==> src/rtl/nfc_rng_gen.sv <==
// nfc_rng_gen: pattern generator/checker producing DW-bit words from 32-bit state.
//
// Ports:
//   clk      - sole clock, rising edge
//   rst      - synchronous active-high reset
//   en       - generator enable; rising edge (en=1 while en_dly=0) loads seed
//   seed     - 32-bit initial state
//   mode     - 00 LFSR, 01 hold, 10 increment, 11 decrement
//   rd       - consumer advance strobe
//   chk_vld  - incoming check data valid (also advances when the checker is built)
//   chk_dat  - incoming data compared against dat_out
//   dat_out  - current generated word, combinational from registers
//   err_cnt  - saturating mismatch count
//   err_flag - sticky mismatch indicator
//
// Optional feature: define NFC_RNG_CHK_EN to build the mismatch checker. Without it
// err_cnt/err_flag are tied low and chk_vld/chk_dat are ignored.

module nfc_rng_gen #(
  parameter int unsigned DW    = 8,
  parameter int unsigned CNT_W = 16
) (
  input  logic             clk,
  input  logic             rst,
  input  logic             en,
  input  logic [31:0]      seed,
  input  logic [1:0]       mode,
  input  logic             rd,
  input  logic             chk_vld,
  input  logic [DW-1:0]    chk_dat,
  output logic [DW-1:0]    dat_out,
  output logic [CNT_W-1:0] err_cnt,
  output logic             err_flag
);

  localparam int unsigned L  = 32 / DW;
  // Keep at least one bit of lane index so single-lane builds stay legal.
  localparam int unsigned IW = (L > 1) ? $clog2(L) : 1;
  localparam logic [IW-1:0] IdxLast = IW'(L - 1);

  typedef enum logic [1:0] {
    ModeLfsr = 2'b00,
    ModeHold = 2'b01,
    ModeInc  = 2'b10,
    ModeDec  = 2'b11
  } mode_e;

  mode_e mode_sel;
  assign mode_sel = mode_e'(mode);

  logic [31:0]   st_q, st_d;
  logic [IW-1:0] idx_q, idx_d;
  logic          en_dly_q;
  logic          load;
  logic          adv;
  logic          lfsr_fb;

  assign load    = en & ~en_dly_q;
  assign lfsr_fb = st_q[31] ^ st_q[6] ^ st_q[4] ^ st_q[2] ^ st_q[1] ^ st_q[0];
  assign dat_out = st_q[int'(idx_q) * DW +: DW];

  always_comb begin
    st_d  = st_q;
    idx_d = idx_q;
    if (load) begin
      // An all-zero LFSR state would lock up, so substitute 1.
      st_d  = ((mode_sel == ModeLfsr) && (seed == 32'h0)) ? 32'h0000_0001 : seed;
      idx_d = IdxLast;
    end else if (!en) begin
      idx_d = IdxLast;
    end else begin
      case (mode_sel)
        ModeLfsr: begin
          // Walk the lanes of the current word before stepping the LFSR.
          if (adv) begin
            if (idx_q == IdxLast) begin
              st_d  = {st_q[30:0], lfsr_fb};
              idx_d = '0;
            end else begin
              idx_d = idx_q + IW'(1);
            end
          end
        end
        ModeHold: begin
          idx_d = IdxLast;
        end
        ModeInc: begin
          idx_d = IdxLast;
          if (adv) st_d[31 -: DW] = st_q[31 -: DW] + DW'(1);
        end
        default: begin
          idx_d = IdxLast;
          if (adv) st_d[31 -: DW] = st_q[31 -: DW] - DW'(1);
        end
      endcase
    end
  end

  always_ff @(posedge clk) begin
    if (rst) begin
      st_q     <= '0;
      idx_q    <= IdxLast;
      en_dly_q <= 1'b0;
    end else begin
      st_q     <= st_d;
      idx_q    <= idx_d;
      en_dly_q <= en;
    end
  end

`ifdef NFC_RNG_CHK_EN
  logic [CNT_W-1:0] err_cnt_q, err_cnt_d;
  logic             err_flag_q, err_flag_d;

  assign adv = en & en_dly_q & (rd | chk_vld);

  // Compared against the pre-advance word, i.e. the one currently on dat_out.
  always_comb begin
    err_cnt_d  = err_cnt_q;
    err_flag_d = err_flag_q;
    if (load) begin
      err_cnt_d  = '0;
      err_flag_d = 1'b0;
    end else if (adv && chk_vld && (chk_dat != dat_out)) begin
      err_flag_d = 1'b1;
      if (err_cnt_q != '1) err_cnt_d = err_cnt_q + CNT_W'(1);
    end
  end

  always_ff @(posedge clk) begin
    if (rst) begin
      err_cnt_q  <= '0;
      err_flag_q <= 1'b0;
    end else begin
      err_cnt_q  <= err_cnt_d;
      err_flag_q <= err_flag_d;
    end
  end

  assign err_cnt  = err_cnt_q;
  assign err_flag = err_flag_q;
`else
  logic unused_chk;

  assign adv        = en & en_dly_q & rd;
  assign err_cnt    = '0;
  assign err_flag   = 1'b0;
  assign unused_chk = ^{chk_vld, chk_dat};
`endif

endmodule

==> config.mk <==
export PLATFORM = ihp-sg13g2
export DESIGN_NAME = nfc_rng_gen
export DESIGN_NICKNAME = d
export VERILOG_FILES = /design/src/rtl/nfc_rng_gen.sv
export SDC_FILE = /design/constraint.sdc
export NUM_CORES = 1
export LEC_CHECK = 0
export ABC_CLOCK_PERIOD_IN_PS = 1000
export BUFFER_PORTS_ARGS = -buffer_cell sg13g2_buf_2
export CAP_MARGIN = 10
export CORE_MARGIN = 24
export CORE_UTILIZATION = 50
export CTS_BUF_LIST = sg13g2_buf_16
export CTS_CLUSTER_DIAMETER = 80
export DETAILED_ROUTE_END_ITERATION = 10
export PLACE_DENSITY = 0.91
export SLEW_MARGIN = 20
export SYNTH_ARGS = -nofsm -noshare
export SYNTH_HDL_FRONTEND = slang
export SYNTH_SLANG_ARGS = --single-unit
==> constraint.sdc <==
create_clock -name clk -period 1 [get_ports clk]
set_input_delay 0.2 -clock clk [delete_from_list [all_inputs] [get_ports clk]]
set_output_delay 0.2 -clock clk [all_outputs]
set_load 0.005 [all_outputs]
After elaboration in Yosys (flattened, before gate mapping)
Index checks and enable logic that the tools add are counted.
{"block": "classes", "addsub": 3, "eq_ne": 5, "shifts": 1, "muxes": 10, "n_bitwise": 11, "n_reduce_logical": 10}
{"operator": "$mux 32", "count": 5}
{"operator": "$logic_not 32->1", "count": 1}
{"operator": "$shiftx 32x6->8", "count": 1}
{"operator": "$mux 24", "count": 1}
{"operator": "$pmux 8 s3", "count": 1}
{"operator": "$mux 8", "count": 2}
{"operator": "$add 8x1->8 const B", "count": 1}
{"operator": "$reduce_and 4->1", "count": 2}
{"operator": "$reduce_bool 2->1", "count": 4}
{"operator": "$sub 8x1->8 const B", "count": 1}
{"operator": "$xor 1x1->1", "count": 5}
{"operator": "$eq 2x2->1 const B", "count": 2}
{"operator": "$reduce_or 4->1", "count": 1}
{"operator": "$and 1x1->1", "count": 3}
{"operator": "$ne 3x2->1 const B", "count": 1}
{"operator": "$not 1->1", "count": 3}
{"operator": "$add 2x1->2 const B", "count": 1}
{"operator": "$eq 2x1->1 const B", "count": 1}
{"operator": "$logic_not 2->1", "count": 1}
{"operator": "$mux 2", "count": 1}
{"operator": "$ne 2x2->1 const B", "count": 1}
{"operator": "$logic_and 1x1->1", "count": 1}
{"block": "word_totals", "ff_bits": 35, "inputBits": 47, "word_cells": 44}

Longest topological paths before layout
Gate-level depths: netlist of the first run.
{"block": "depth", "depth_word": 10, "mapped_depth": 7}

Worst setup path after synthesis of the first run
No wires, ideal clock.
{"block": "synth_path", "path_kind": "input to register", "startpoint": "input port rd", "endpoint": "register st_q[30]", "arrival_time_ns": 0.901, "setup_slack_ns": -0.027, "path_stages": 6, "n_path_buf": 1, "cell_sequence": "nor2b_1 > a221oi_1 > nand2b_2 > buf_8 > mux2_1 > a21oi_1"}
{"block": "synth_via", "elab_chain_cells": 3}
{"element": "from (decl)", "line": "28", "text": "input logic rd,"}
{"element": "$and 1x1->1", "line": "145", "text": "assign adv = en & en_dly_q & rd;"}
{"element": "$reduce_bool 2->1 (no line)"}
{"element": "$reduce_and 4->1 (no line)"}
{"element": "to (signal assigned)", "line": "105", "text": "st_q <= st_d;"}
{"element": "to (decl)", "line": "51", "text": "logic [31:0] st_q, st_d;"}
No other way between the ends.
A chain may end at the register's enable or synchronous reset.

Worst setup path in the final report of the first run
{"block": "layout_path", "startpoint": "input port seed[30]", "endpoint": "register st_q[0]"}
{"block": "layout_via", "elab_chain_cells": 4}
{"element": "from (decl)", "line": "26", "text": "input logic [31:0] seed,"}
{"element": "$logic_not 32->1", "line": "67", "text": "st_d = ((mode_sel == ModeLfsr) && (seed == 32'h0)) ? 32'h0000_0001 : seed;"}
{"element": "$logic_and 1x1->1", "line": "67"}
{"element": "$mux 32", "line": "67"}
{"element": "$mux 32", "line": "65", "text": "if (load) begin"}
No other way between the ends.

==> results by group, run 1 <==
Placed design
  • Placed instance count: 446
  • Placed inst area: ~5900 um2
  • Routability cong.: about 0.53
  • HPWL Detailed: ~9600 um
  • Place WS: -199 ps
  • PortBufs: 45

Timing
  • Final Cycle Share: 113%
  • Final Hold Viols: 0
  • Worst slew pin tran: ~240 ps
  • Fmax: 885 MHz
  • Max_slew headroom: around nine tenths
  • Final min period: about 1100 ps
  • Skew final: approximately 2.3 ps
  • Fin. max-slew vios: 0
  • Worst setup margin: -130 ps
  • # setup viols final: 39
  • Max-fanout violation count: 0
  • RSZ-0062 raised after global routing: yes
  • Worst hold slack: roughly 240 ps

Routing
  • WL Metal3: approximately 5300 um
  • Routed len/inst: ~29 um
  • DRT Pass-1 Iters: 5
  • Initial DRC count: about 250
  • # DRC: 0
  • Routed length on Metal4: about 1800 um
  • Post-DRT Antenna Nets: 0
  • Via density: about 6.2
  • Vias: around 2900
  • WL Metal2: just under 7000 um
  • Detailed Route WL: between 10000 and 15000 um

Logic synthesis
  • Syn_area_per_cell: around 16 um2
  • Top cells by area, synth: dfrbpq_1 37%, mux2_1 12%, nor2_1 8.1%
  • Synth Instances: approximately 300
  • Yosys warnings: 1
  • Yosys top cell by area: dfrbpq_1
  • Top cells by count, synth: 52 x nor2_1, 35 x dfrbpq_1, 32 x nor3_1
  • Seq cells post-synth: 35
  • Seq/Total Area, Yosys: 36.8%
  • Main synth FF type: dfrbpq_1
  • Count leader, synth: nor2_1
  • Number of distinct library cells after synthesis: 35
  • Synth top area share: approximately 37%
  • Synthesized cell area: between 4000 and 5000 um2

Global route
  • GRT overflow: 0
  • Largest net degree at the start of global routing: 9
  • First-pass GRT wire length: between 15000 and 20000 um
  • GRT Overall Usage: between 8 and 9%
  • Initial antenna violation count: 0
  • Vias in the first global route: about 2800

Setup path
  • Crit end category: register
  • Critical Path Slowest Stage Cell: a221oi_1
  • Worst Reg-to-Reg Cells: 6
  • Setup crit start kind: input pin
  • Worst EP arrival: 1130 ps
  • Crit Path Max Fanout: 2
  • CP Cell Sequence: buf_2 > nor4_2 > buf_2 > nand4_1 > nor3_2 > nand4_1 > a221oi_1
  • Worst path max stage delay: around 190 ps
  • Reg-to-reg endpoint: st_q[0]$_SDFFE_PP0P_
  • Worst Path Required: 1010 ps
  • R2R Path Start: idx_q[0]$_SDFFE_PP1P_
  • FF-to-FF setup slack: -100 ps
  • CP Class: in -> reg
  • Critical Path End: st_q[0]$_SDFFE_PP0P_
  • Crit path from: seed[30]

Run
  • Max-cap viol count: 0

Power and ir drop
  • Sw frac: ~21%
  • P_int: ~3700 uW
  • Peak VDD IR: about 14000 uV
  • LEAKAGE: ~0.18 uW
  • Net Sw Power: just under 1000 uW
  • Gate power share: ~16%
  • Pwr/cell area: roughly 700 nW/um2
  • Sequential Power Share: 44.8%
  • Clock power share: about two fifths

Floorplan
  • Num rows: 24
  • Starting Density: 53.2%
  • Die H: between 100 and 150 um
  • Tap cells: 0
  • Die footprint: 20900 um2
  • # IOs: between 70 and 80
  • Core Area: between 8000 and 9000 um2
  • Die X: 144 um

Clock tree
  • CTS tree: done
  • CTS Sinks: 35
  • Clk root buf: buf_16
  • Hold-fix buffers, CTS: 0
  • Clock tree buffer depth: 2
  • Clock transition at path regs: roughly 20 ps
  • H-tree Lvls: 3
  • CTS Buf Count: 9
  • Clock Latency Late Sink: approximately 160 ps

Finish
  • Antenna Cells: 0
  • Sequential standard cell area: around 1700 um2
  • Nets: a little over 500
  • Design Area, Final: approximately 6700 um2
  • Fill cells: about 360
  • Multi-input gate area: between 2000 and 3000 um2
  • Layout area overhead: 43.7%
  • Fin util: about 76%
  • Proportion of layout cells with a drive suffix above 1: approximately 25%
  • Final non-filler cell total: 470

Status
  • Outcome: finished with violations
  • Failing checks: negative setup slack

Min path
  • Hold Crit Class: in -> reg
-- per-layer routing --
| layer | track usage, % | share of wire (%) |
|---|---|---|
| Metal2 | 21.6 | 49 |
| Metal5 | 0 | 0.27 |
| Metal3 | 11.4 | 38 |
| Metal4 | 1.42 | 13 |
-- critical path, delay by kind of cell --
kind            cells  cell delay [ps]
simple gates        4              570
compound gates      1              190
buf+inv             2              180
-- layout by cell type (no fill, tap or decap), types with 11 or more instances in the layout --
master    netlist  final
dfrbpq_1       35     29
buf_1          29     73
tielo           1     17
nor3_1         32     23
buf_2           2     59
tiehi           1     35
buf_16          0     11
inv_1           9     14
nor2_1         52     47
mux2_1         31     31
-- what timing repair did --
action / 4_1_cts / 5_1_grt
endpoints found under the hold margin: 0 / 0
setup endpoints to repair: 37 / 40
cloned: 0 / 0
setup buffers: 7 / 3
resized for setup: 31 / 15
pin swaps: 10 / 14
-- sequential cells by signal, summed over array words and instances (netlist names) --
name	count
en_dly_q	1
idx_q	2
st_q	32
-- metrics by stage --
step | setup TNS [ps] | total power (uW)
after floorplan | -13.8 | 2460
after global placement | -2400 | 2680
after detailed placement | -3910 | 2710
after CTS | -1160 | 4620
after global routing | -4150 | 4800
final | -1620 | 4660
-- logic make-up after synthesis --
kind of cell | Yosys count | share of synthesized area (%)
buf+inv | 46 | 8.42
simple gates | 134 | 25.5
compound gates | 33 | 7.52
mux | 39 | 18.6
xor+xnor | 9 | 2.81
flops | 35 | 36.8
other cells | 2 | 0.312
-- worst min path at each step --
stage	from	to	slack (ps)	depth (start not counted)
after CTS	seed[7]	st_q[7]$_SDFFE_PP0P_	220	3
after floorplan	en_dly_q$_SDFF_PP0_	idx_q[1]$_SDFFE_PP1P_	290	1
after detailed placement	en_dly_q$_SDFF_PP0_	idx_q[1]$_SDFFE_PP1P_	390	2
final	seed[22]	st_q[22]$_SDFFE_PP0P_	240	3
after global placement	en_dly_q$_SDFF_PP0_	idx_q[1]$_SDFFE_PP1P_	380	2
after global routing	seed[12]	st_q[12]$_SDFFE_PP0P_	230	3
-- final cells by class --
class                   instances  area share, %
clock inverters                 5          0.407
multi-input cells             215           40.3
tie cells                      52           5.64
clock buffers                   9           6.10
inverters                       9          0.732
flip-flops and latches         35           25.8
repair buffers                145           21.0
-- power by group through the flow --
stage               Clock (uW)  Combinational, uW  Sequential, uW
floorplan                    0                389            2070
global placement             0                602            2080
detailed placement           0                630            2080
CTS                       1870                674            2080
global route              1920                783            2090
finish                    1840                728            2080
(Power assumes the default switching activity.)
==> run 2: changes to the inputs <==
--- a/config.mk
+++ b/config.mk
@@ -6,7 +6,7 @@
 export NUM_CORES = 1
 export LEC_CHECK = 0
 export ABC_CLOCK_PERIOD_IN_PS = 1000
-export BUFFER_PORTS_ARGS = -buffer_cell sg13g2_buf_2
+export BUFFER_PORTS_ARGS = -buffer_cell sg13g2_buf_4
 export CAP_MARGIN = 10
 export CORE_MARGIN = 24
 export CORE_UTILIZATION = 50
==> results by group, run 2 (synthesis results as in run 1) <==
Clock tree
  • Clock transition at path regs: 20 ps (about the same)
  • Clock Latency Late Sink: 160 ps (about the same)
  • CTS tree: done
  • Clk root buf: buf_16
  • H-tree Lvls: 3 (unchanged)
  • CTS Buf Count: 9 (unchanged)
  • Clock tree buffer depth: 2 (unchanged)
  • CTS Sinks: 35 (unchanged)

Min path
  • Hold Crit Class: in -> reg

Floorplan
  • # IOs: 72 (unchanged)
  • Core Area: 8750 um2 (unchanged)
  • Die X: 144 um (unchanged)
  • Num rows: 24 (unchanged)
  • Tap cells: 0 (unchanged)
  • Die footprint: 20900 um2 (unchanged)
  • Starting Density: 53.2% (unchanged)
  • Die H: 144 um (unchanged)

Setup path
  • Crit Path Max Fanout: 6 (+4)
  • CP bufs+invs: 2 (unchanged)
  • CP Class: reg -> reg
  • Worst EP arrival: 1170 ps (+40 ps)
  • Worst path max stage delay: 220 ps (+30 ps)
  • Critical Path Slowest Stage Cell: nand2b_2
  • Worst Path Required: 1040 ps (+30 ps)
  • Crit end category: register
  • Setup crit start kind: register
  • CP Cell Sequence: buf_1 > and2_1 > a221oi_1 > nand2b_2 > buf_1 > a21o_1 > a21o_1
  • FF-to-FF setup slack: -120 ps (-20 ps)
  • Delay-heaviest family, CP: simple AND/OR/NAND/NOR gates

Timing
  • Fmax: 892 MHz (+0.80%)
  • Worst slew pin tran: 264 ps (+21.7 ps)
  • Final Cycle Share: 112% (-0.90 points)
  • RSZ-0062 raised after global routing: yes
  • Final Hold Viols: 0 (unchanged)
  • Max_slew headroom: 89.5% (-0.86 points)
  • Skew final: 2.51 ps (+0.170 ps)
  • Worst setup margin: -121 ps (+8.96 ps)
  • Fin. max-slew vios: 0 (unchanged)
  • # setup viols final: 40 (+2.6%)
  • Final min period: 1120 ps (-8.96 ps)
  • Max-fanout violation count: 0 (unchanged)

Placed design
  • Placed inst area: 6030 um2 (+2.3%)
  • Place WS: -265 ps (-66.5 ps)
  • Routability cong.: 0.526 (-0.21%)
  • PortBufs: 45 (unchanged)
  • HPWL Detailed: 9640 um (+0.83%)

Routing
  • Vias: 2892 (-0.89%)
  • WL Metal3: 4970 um (-5.7%)
  • Initial DRC count: 220 (-11%)
  • Post-DRT Antenna Nets: 0 (unchanged)
  • WL Metal2: 7050 um (+4.2%)
  • Routed len/inst: 29.5 um (+0.22%)
  • DRT Pass-1 Iters: 5 (unchanged)
  • Detailed Route WL: 13600 um (-1.5%)
  • Via density: 6.26 (+0.83%)
  • # DRC: 0 (unchanged)
  • Routed length on Metal4: 1590 um (-9.2%)

Global route
  • GRT overflow: 0 (unchanged)
  • Vias in the first global route: 2835 (+0.35%)
  • First-pass GRT wire length: 20300 um (+5.1%)
  • GRT Overall Usage: 8.69% (+0.44 points)
  • Initial antenna violation count: 0 (unchanged)
  • Largest net degree at the start of global routing: 9 (unchanged)

Finish
  • Most flop-heavy register: st_q
  • Nets: 506 (-1.6%)
  • Most frequent cells in the layout: 60 x buf_1, 46 x nor2_1, 46 x buf_4
  • Multi-input gate area: 2670 um2 (-0.81%)
  • Design Area, Final: 6860 um2 (+2.5%)
  • Max reg flops: 32 (unchanged)
  • Largest regs: st_q: 32 flops, idx_q: 2 flops, en_dly_q: 1 flops
  • Fill cells: 337 (-5.3%)
  • Antenna Cells: 0 (unchanged)
  • Layout area overhead: 47.4%
  • Sequential standard cell area: 1720 um2 (-0.21%)
  • Proportion of layout cells with a drive suffix above 1: 26.0% (+0.87 points)
  • Most common cell after layout, fill and taps aside: buf_1

Power and ir drop
  • Peak VDD IR: 6550 uV (-54%)
  • LEAKAGE: 0.181 uW (-1.4%)
  • Pwr/cell area: 682 nW/um2 (-2.0%)

Status
  • Outcome: finished with violations
  • Failing checks: negative setup slack

Run
  • Max-cap viol count: 0 (unchanged)
[run 2: cell types whose count changed in the layout (fill, tap and decap cells not counted), moves of 2 or more]
| cell | previous run | this run |
|---|---|---|
| nor4_1 | 5 | 8 |
| buf_2 | 59 | 19 |
| nor4_2 | 4 | 1 |
| buf_1 | 73 | 60 |
| buf_4 | 1 | 46 |
| dfrbpq_2 | 6 | 4 |
| dfrbpq_1 | 29 | 31 |
[run 2: worst register-to-register path, delay by kind of cell, from the launching register on]
kind            cells  stage delay, ps
flops               1             190
compound gates      3             300
simple gates        2             320
buf+inv             2             180
[run 2: area by class of cell]
type	instances	area share, %
multi-input cells	215	39.0
tie cells	52	5.50
clock buffers	9	5.95
flip-flops and latches	35	25.1
clock inverters	5	0.397
repair buffers	137	23.4
inverters	9	0.714
[run 2: path summary, 6_finish.rpt]
kind | startpoint | endpoint | cells past startpoint
hold reg to reg | en_dly_q$_SDFF_PP0_ | idx_q[1]$_SDFFE_PP1P_ | 2
hold / removal | rst | st_q[19]$_SDFFE_PP0P_ | 2
setup / recovery | idx_q[0]$_SDFFE_PP1P_ | st_q[31]$_SDFFE_PP0P_ | 7
setup reg to reg | idx_q[0]$_SDFFE_PP1P_ | st_q[31]$_SDFFE_PP0P_ | 7
[run 2: through the flow]
stage	cells	hold slack, ps	power, uW	setup TNS [ps]	utilization (%)
after floorplan	348	289	2460	-13.8	-
after global placement	435	360	2710	-3910	68.8
after detailed placement	435	358	2740	-5740	68.8
after CTS	460	191	4620	-1280	77.3
after global routing	462	185	4820	-4810	78.4
final	462	200	4680	-2390	78.4
[run 2: metal layers]
layer | GRT usage [%] | vias up | share of wire [%]
Metal5 | 0 | - | 0.081
Metal1 | - | 1354 | -
Metal2 | 23.6 | 1322 | 52
Metal3 | 11.3 | 214 | 36
Metal4 | 1.53 | 2 | 12
[run 2: timing repair]
| action | in CTS | in global routing |
|---|---|---|
| pin swaps | 13 | 7 |
| hold buffers | 0 | 0 |
| setup endpoints to repair | 40 | 40 |
| setup buffers | 11 | 3 |
| gates cloned | 0 | 0 |
| gates resized for setup | 34 | 15 |
[run 2: report_power, final]
group	switching, uW	internal (uW)	total (uW)
Sequential	63.5	2010	2080
Combinational	374	394	768
Clock	513	1320	1830
==> run 3: changes to the inputs <==
--- a/config.mk
+++ b/config.mk
@@ -5,15 +5,16 @@
 export SDC_FILE = /design/constraint.sdc
 export NUM_CORES = 1
 export LEC_CHECK = 0
+export ABC_AREA = 1
 export ABC_CLOCK_PERIOD_IN_PS = 1000
 export BUFFER_PORTS_ARGS = -buffer_cell sg13g2_buf_4
 export CAP_MARGIN = 10
 export CORE_MARGIN = 24
-export CORE_UTILIZATION = 50
+export CORE_UTILIZATION = 25
 export CTS_BUF_LIST = sg13g2_buf_16
 export CTS_CLUSTER_DIAMETER = 80
 export DETAILED_ROUTE_END_ITERATION = 10
-export PLACE_DENSITY = 0.91
+export PLACE_DENSITY = 0.57
 export SLEW_MARGIN = 20
 export SYNTH_ARGS = -nofsm -noshare
 export SYNTH_HDL_FRONTEND = slang
==> results by group, run 3 <==
Status
  • Outcome: finished with violations
  • Failing checks: negative setup slack

Setup path
  • Crit-path most repeated cell: nand3_1
  • Critical Path Slowest Stage Cell: dfrbpq_2
  • CP Class: reg -> reg
  • Worst Reg-to-Reg Cells: 13 (+6)
  • CP bufs+invs: 1 (-1)
  • Worst path max stage delay: 180 ps (-40 ps)
  • FF-to-FF setup slack: -130 ps (about the same)
  • Reg-to-reg endpoint: st_q[31]$_SDFFE_PP0P_
  • Crit end category: register
  • Worst EP arrival: 1170 ps (about the same)
  • CP Cell Sequence: inv_2 > nand3_1 > nand2_2 > nand3_1 > nand4_1 > nand2_1 > nand3_1 > nand3_1 > nand2_1 > nand2_1 > nand3_1 > nand2_2 > a21oi_2
  • Setup crit start kind: register
  • Crit Path Max Fanout: 2 (-4)
  • R2R Path Start: st_q[25]$_SDFFE_PP0P_
  • Delay-heaviest family, CP: simple AND/OR/NAND/NOR gates
  • Worst Path Required: 1040 ps (about the same)

Timing
  • Skew final: 6.51 ps (+4.00 ps)
  • Final Hold Viols: 0 (unchanged)
  • Worst hold slack: 217 ps (+16.2 ps)
  • Fin. max-slew vios: 0 (unchanged)
  • Final Cycle Share: 113% (+1.3 points)
  • RSZ-0062 raised after global routing: yes
  • Max_slew headroom: 90.4% (+0.89 points)
  • Worst setup margin: -133 ps (-12.6 ps)
  • Final min period: 1130 ps (+12.6 ps)
  • # setup viols final: 13 (-68%)
  • Max-fanout violation count: 0 (unchanged)
  • Worst slew pin tran: 241 ps (-22.2 ps)
  • Fmax: 882 MHz (-1.1%)

Finish
  • Largest regs: st_q: 32 flops, idx_q: 2 flops, en_dly_q: 1 flops
  • Most flop-heavy register: st_q
  • Layout area overhead: 59.7%
  • Max reg flops: 32 (unchanged)
  • Antenna Cells: 0 (unchanged)
  • Most frequent cells in the layout: 85 x buf_1, 46 x buf_4, 41 x o21ai_1
  • Most common cell after layout, fill and taps aside: buf_1
  • Final non-filler cell total: 546 (+18%)
  • Proportion of layout cells with a drive suffix above 1: 25.1% (-0.88 points)
  • Nets: 590 (+17%)
  • Fill cells: 1138 (+240%)

Logic synthesis
  • Synth top area share: 38.5% (+1.7 points)
  • Main synth FF type: dfrbpq_1
  • Yosys top cell by area: dfrbpq_1
  • Syn_area_per_cell: 12.8 um2 (-18%)
  • Synth Instances: 348 (+17%)
  • Seq cells post-synth: 35 (unchanged)
  • Count leader, synth: a21oi_1
  • Yosys warnings: 1 (unchanged)
  • Synthesized cell area: 4450 um2 (-4.4%)
  • Seq/Total Area, Yosys: 38.5% (+1.7 points)
  • Number of distinct library cells after synthesis: 28 (-20%)
  • Top cells by area, synth: dfrbpq_1 39%, a21oi_1 9.0%, o21ai_1 8.4%
  • Top cells by count, synth: 44 x a21oi_1, 41 x o21ai_1, 39 x nand2_1

Floorplan
  • Core Area: 17100 um2 (+96%)
  • Tap cells: 0 (unchanged)
  • # IOs: 72 (unchanged)
  • Die X: 181 um (+26%)
  • Num rows: 34 (+42%)
  • Die H: 181 um (+26%)
  • Starting Density: 26.0% (-27 points)
  • Die footprint: 32900 um2 (+58%)

Clock tree
  • Clock Latency Late Sink: 160 ps (about the same)
  • CTS tree: done
  • Clock tree buffer depth: 2 (unchanged)
  • CTS Sinks: 35 (unchanged)
  • Clk root buf: buf_16
  • CTS Buf Count: 9 (unchanged)
  • Clock transition at path regs: 20 ps (about the same)
  • Hold-fix buffers, CTS: 0 (unchanged)
  • H-tree Lvls: 3 (unchanged)

Global route
  • Vias in the first global route: 2863 (+0.99%)
  • First-pass GRT wire length: 18700 um (-8.0%)
  • GRT overflow: 0 (unchanged)
  • Initial antenna violation count: 0 (unchanged)
  • GRT Overall Usage: 5.01% (-3.7 points)
  • Largest net degree at the start of global routing: 9 (unchanged)

Power and ir drop
  • Peak VDD IR: 6220 uV (-5.0%)
  • LEAKAGE: 0.669 uW (+270%)
  • Final total power: 4860 uW (+3.9%)
  • Pwr/cell area: 684 nW/um2 (+0.29%)

Run
  • Max-cap viol count: 0 (unchanged)

Placed design
  • HPWL Detailed: 9960 um (+3.3%)
  • Placed instance count: 519 (+19%)
  • PortBufs: 45 (unchanged)
  • Routability cong.: 0.512 (-2.7%)

Routing
  • WL Metal3: 5100 um (+2.7%)
  • Post-DRT Antenna Nets: 0 (unchanged)
  • Initial DRC count: 142 (-35%)
  • Routed length on Metal4: 467 um (-71%)
  • Routed len/inst: 22.6 um (-23%)
  • Detailed Route WL: 12400 um (-9.2%)
  • DRT Pass-1 Iters: 4 (-1)
  • WL Metal2: 6790 um (-3.6%)
  • Via density: 5.14 (-18%)
  • Vias: 2804 (-3.0%)
  • # DRC: 0 (unchanged)

Min path
  • Hold depth: 2 (unchanged)
  • Hold path endpoint: st_q[31]$_SDFFE_PP0P_
  • Hold Crit Class: in -> reg
  • Hold Startpoint: rst
-- run 3: cell type report --
class / instances / area [um2] / area share [%]
clock inverter: 5 / 27.2 / 0.383
clock buffer: 9 / 408 / 5.74
timing repair buffer: 164 / 1900 / 26.8
multi-input combinational: 242 / 2410 / 33.9
tie: 52 / 377 / 5.31
sequential: 35 / 1720 / 24.2
inverter: 39 / 261 / 3.68
-- run 3: worst reg2reg max path, stage delays in order, from the launching register on --
cell      delay (ps)
dfrbpq_2         180
inv_2             20
nand3_1           80
nand2_2           50
nand3_1          110
nand4_1           60
nand2_1           70
nand3_1           60
nand3_1          110
nand2_1           60
nand2_1           50
nand3_1           50
nand2_2           50
a21oi_2           50
-- run 3: cell families after synthesis --
kind of cell / synth area share (%)
compound gates: 22.8
xor+xnor: 3.26
flops: 38.5
simple gates: 22.7
buf+inv: 9.94
mux: 2.45
other cells: 0.326
-- run 3: worst max-delay path by stage --
stage | slack [ps] | end | cells after the start | from
2_1_floorplan | -160 | st_q[31]$_SDFFE_PP0P_ | 15 | mode[0]
3_3_place_gp | -250 | st_q[31]$_SDFFE_PP0P_ | 15 | mode[0]
3_5_place_dp | -300 | st_q[31]$_SDFFE_PP0P_ | 14 | mode[0]
4_1_cts | -130 | st_q[30]$_SDFFE_PP0P_ | 12 | st_q[25]$_SDFFE_PP0P_
5_1_grt | -260 | st_q[31]$_SDFFE_PP0P_ | 13 | st_q[25]$_SDFFE_PP0P_
6_report | -130 | st_q[31]$_SDFFE_PP0P_ | 13 | st_q[25]$_SDFFE_PP0P_
-- run 3: what timing repair did --
item                       in CTS  in global routing
setup buffers                   5                 11
pin swaps                      16                 20
hold endpoints to repair        0                  0
resized for setup              32                 50
setup endpoints to repair      23                 40
-- run 3: per-stage QoR --
stage               cell area, um2  utilization (%)  setup TNS, ps  setup WS [ps]
floorplan                     4840                -           -344           -161
global placement              6140             35.8          -5210           -246
detailed placement            6140             35.8          -5590           -304
CTS                           6780             39.5           -925           -130
global route                  7110             41.5          -2060           -255
finish                        7110             41.5           -874           -133
-- run 3: power breakdown --
group	internal, uW	switching [uW]
clock	1320	521
sequential	2030	55.8
combinational	473	458
total	3830	1030
-- run 3: metal layers --
| layer | share of wire [%] | global-route usage, % | up-vias |
|---|---|---|---|
| Metal5 | 0 | 0 | - |
| Metal4 | 3.8 | 0.297 | 0 |
| Metal3 | 41 | 7.50 | 50 |
| Metal2 | 55 | 12.9 | 1218 |
| Metal1 | - | - | 1536 |
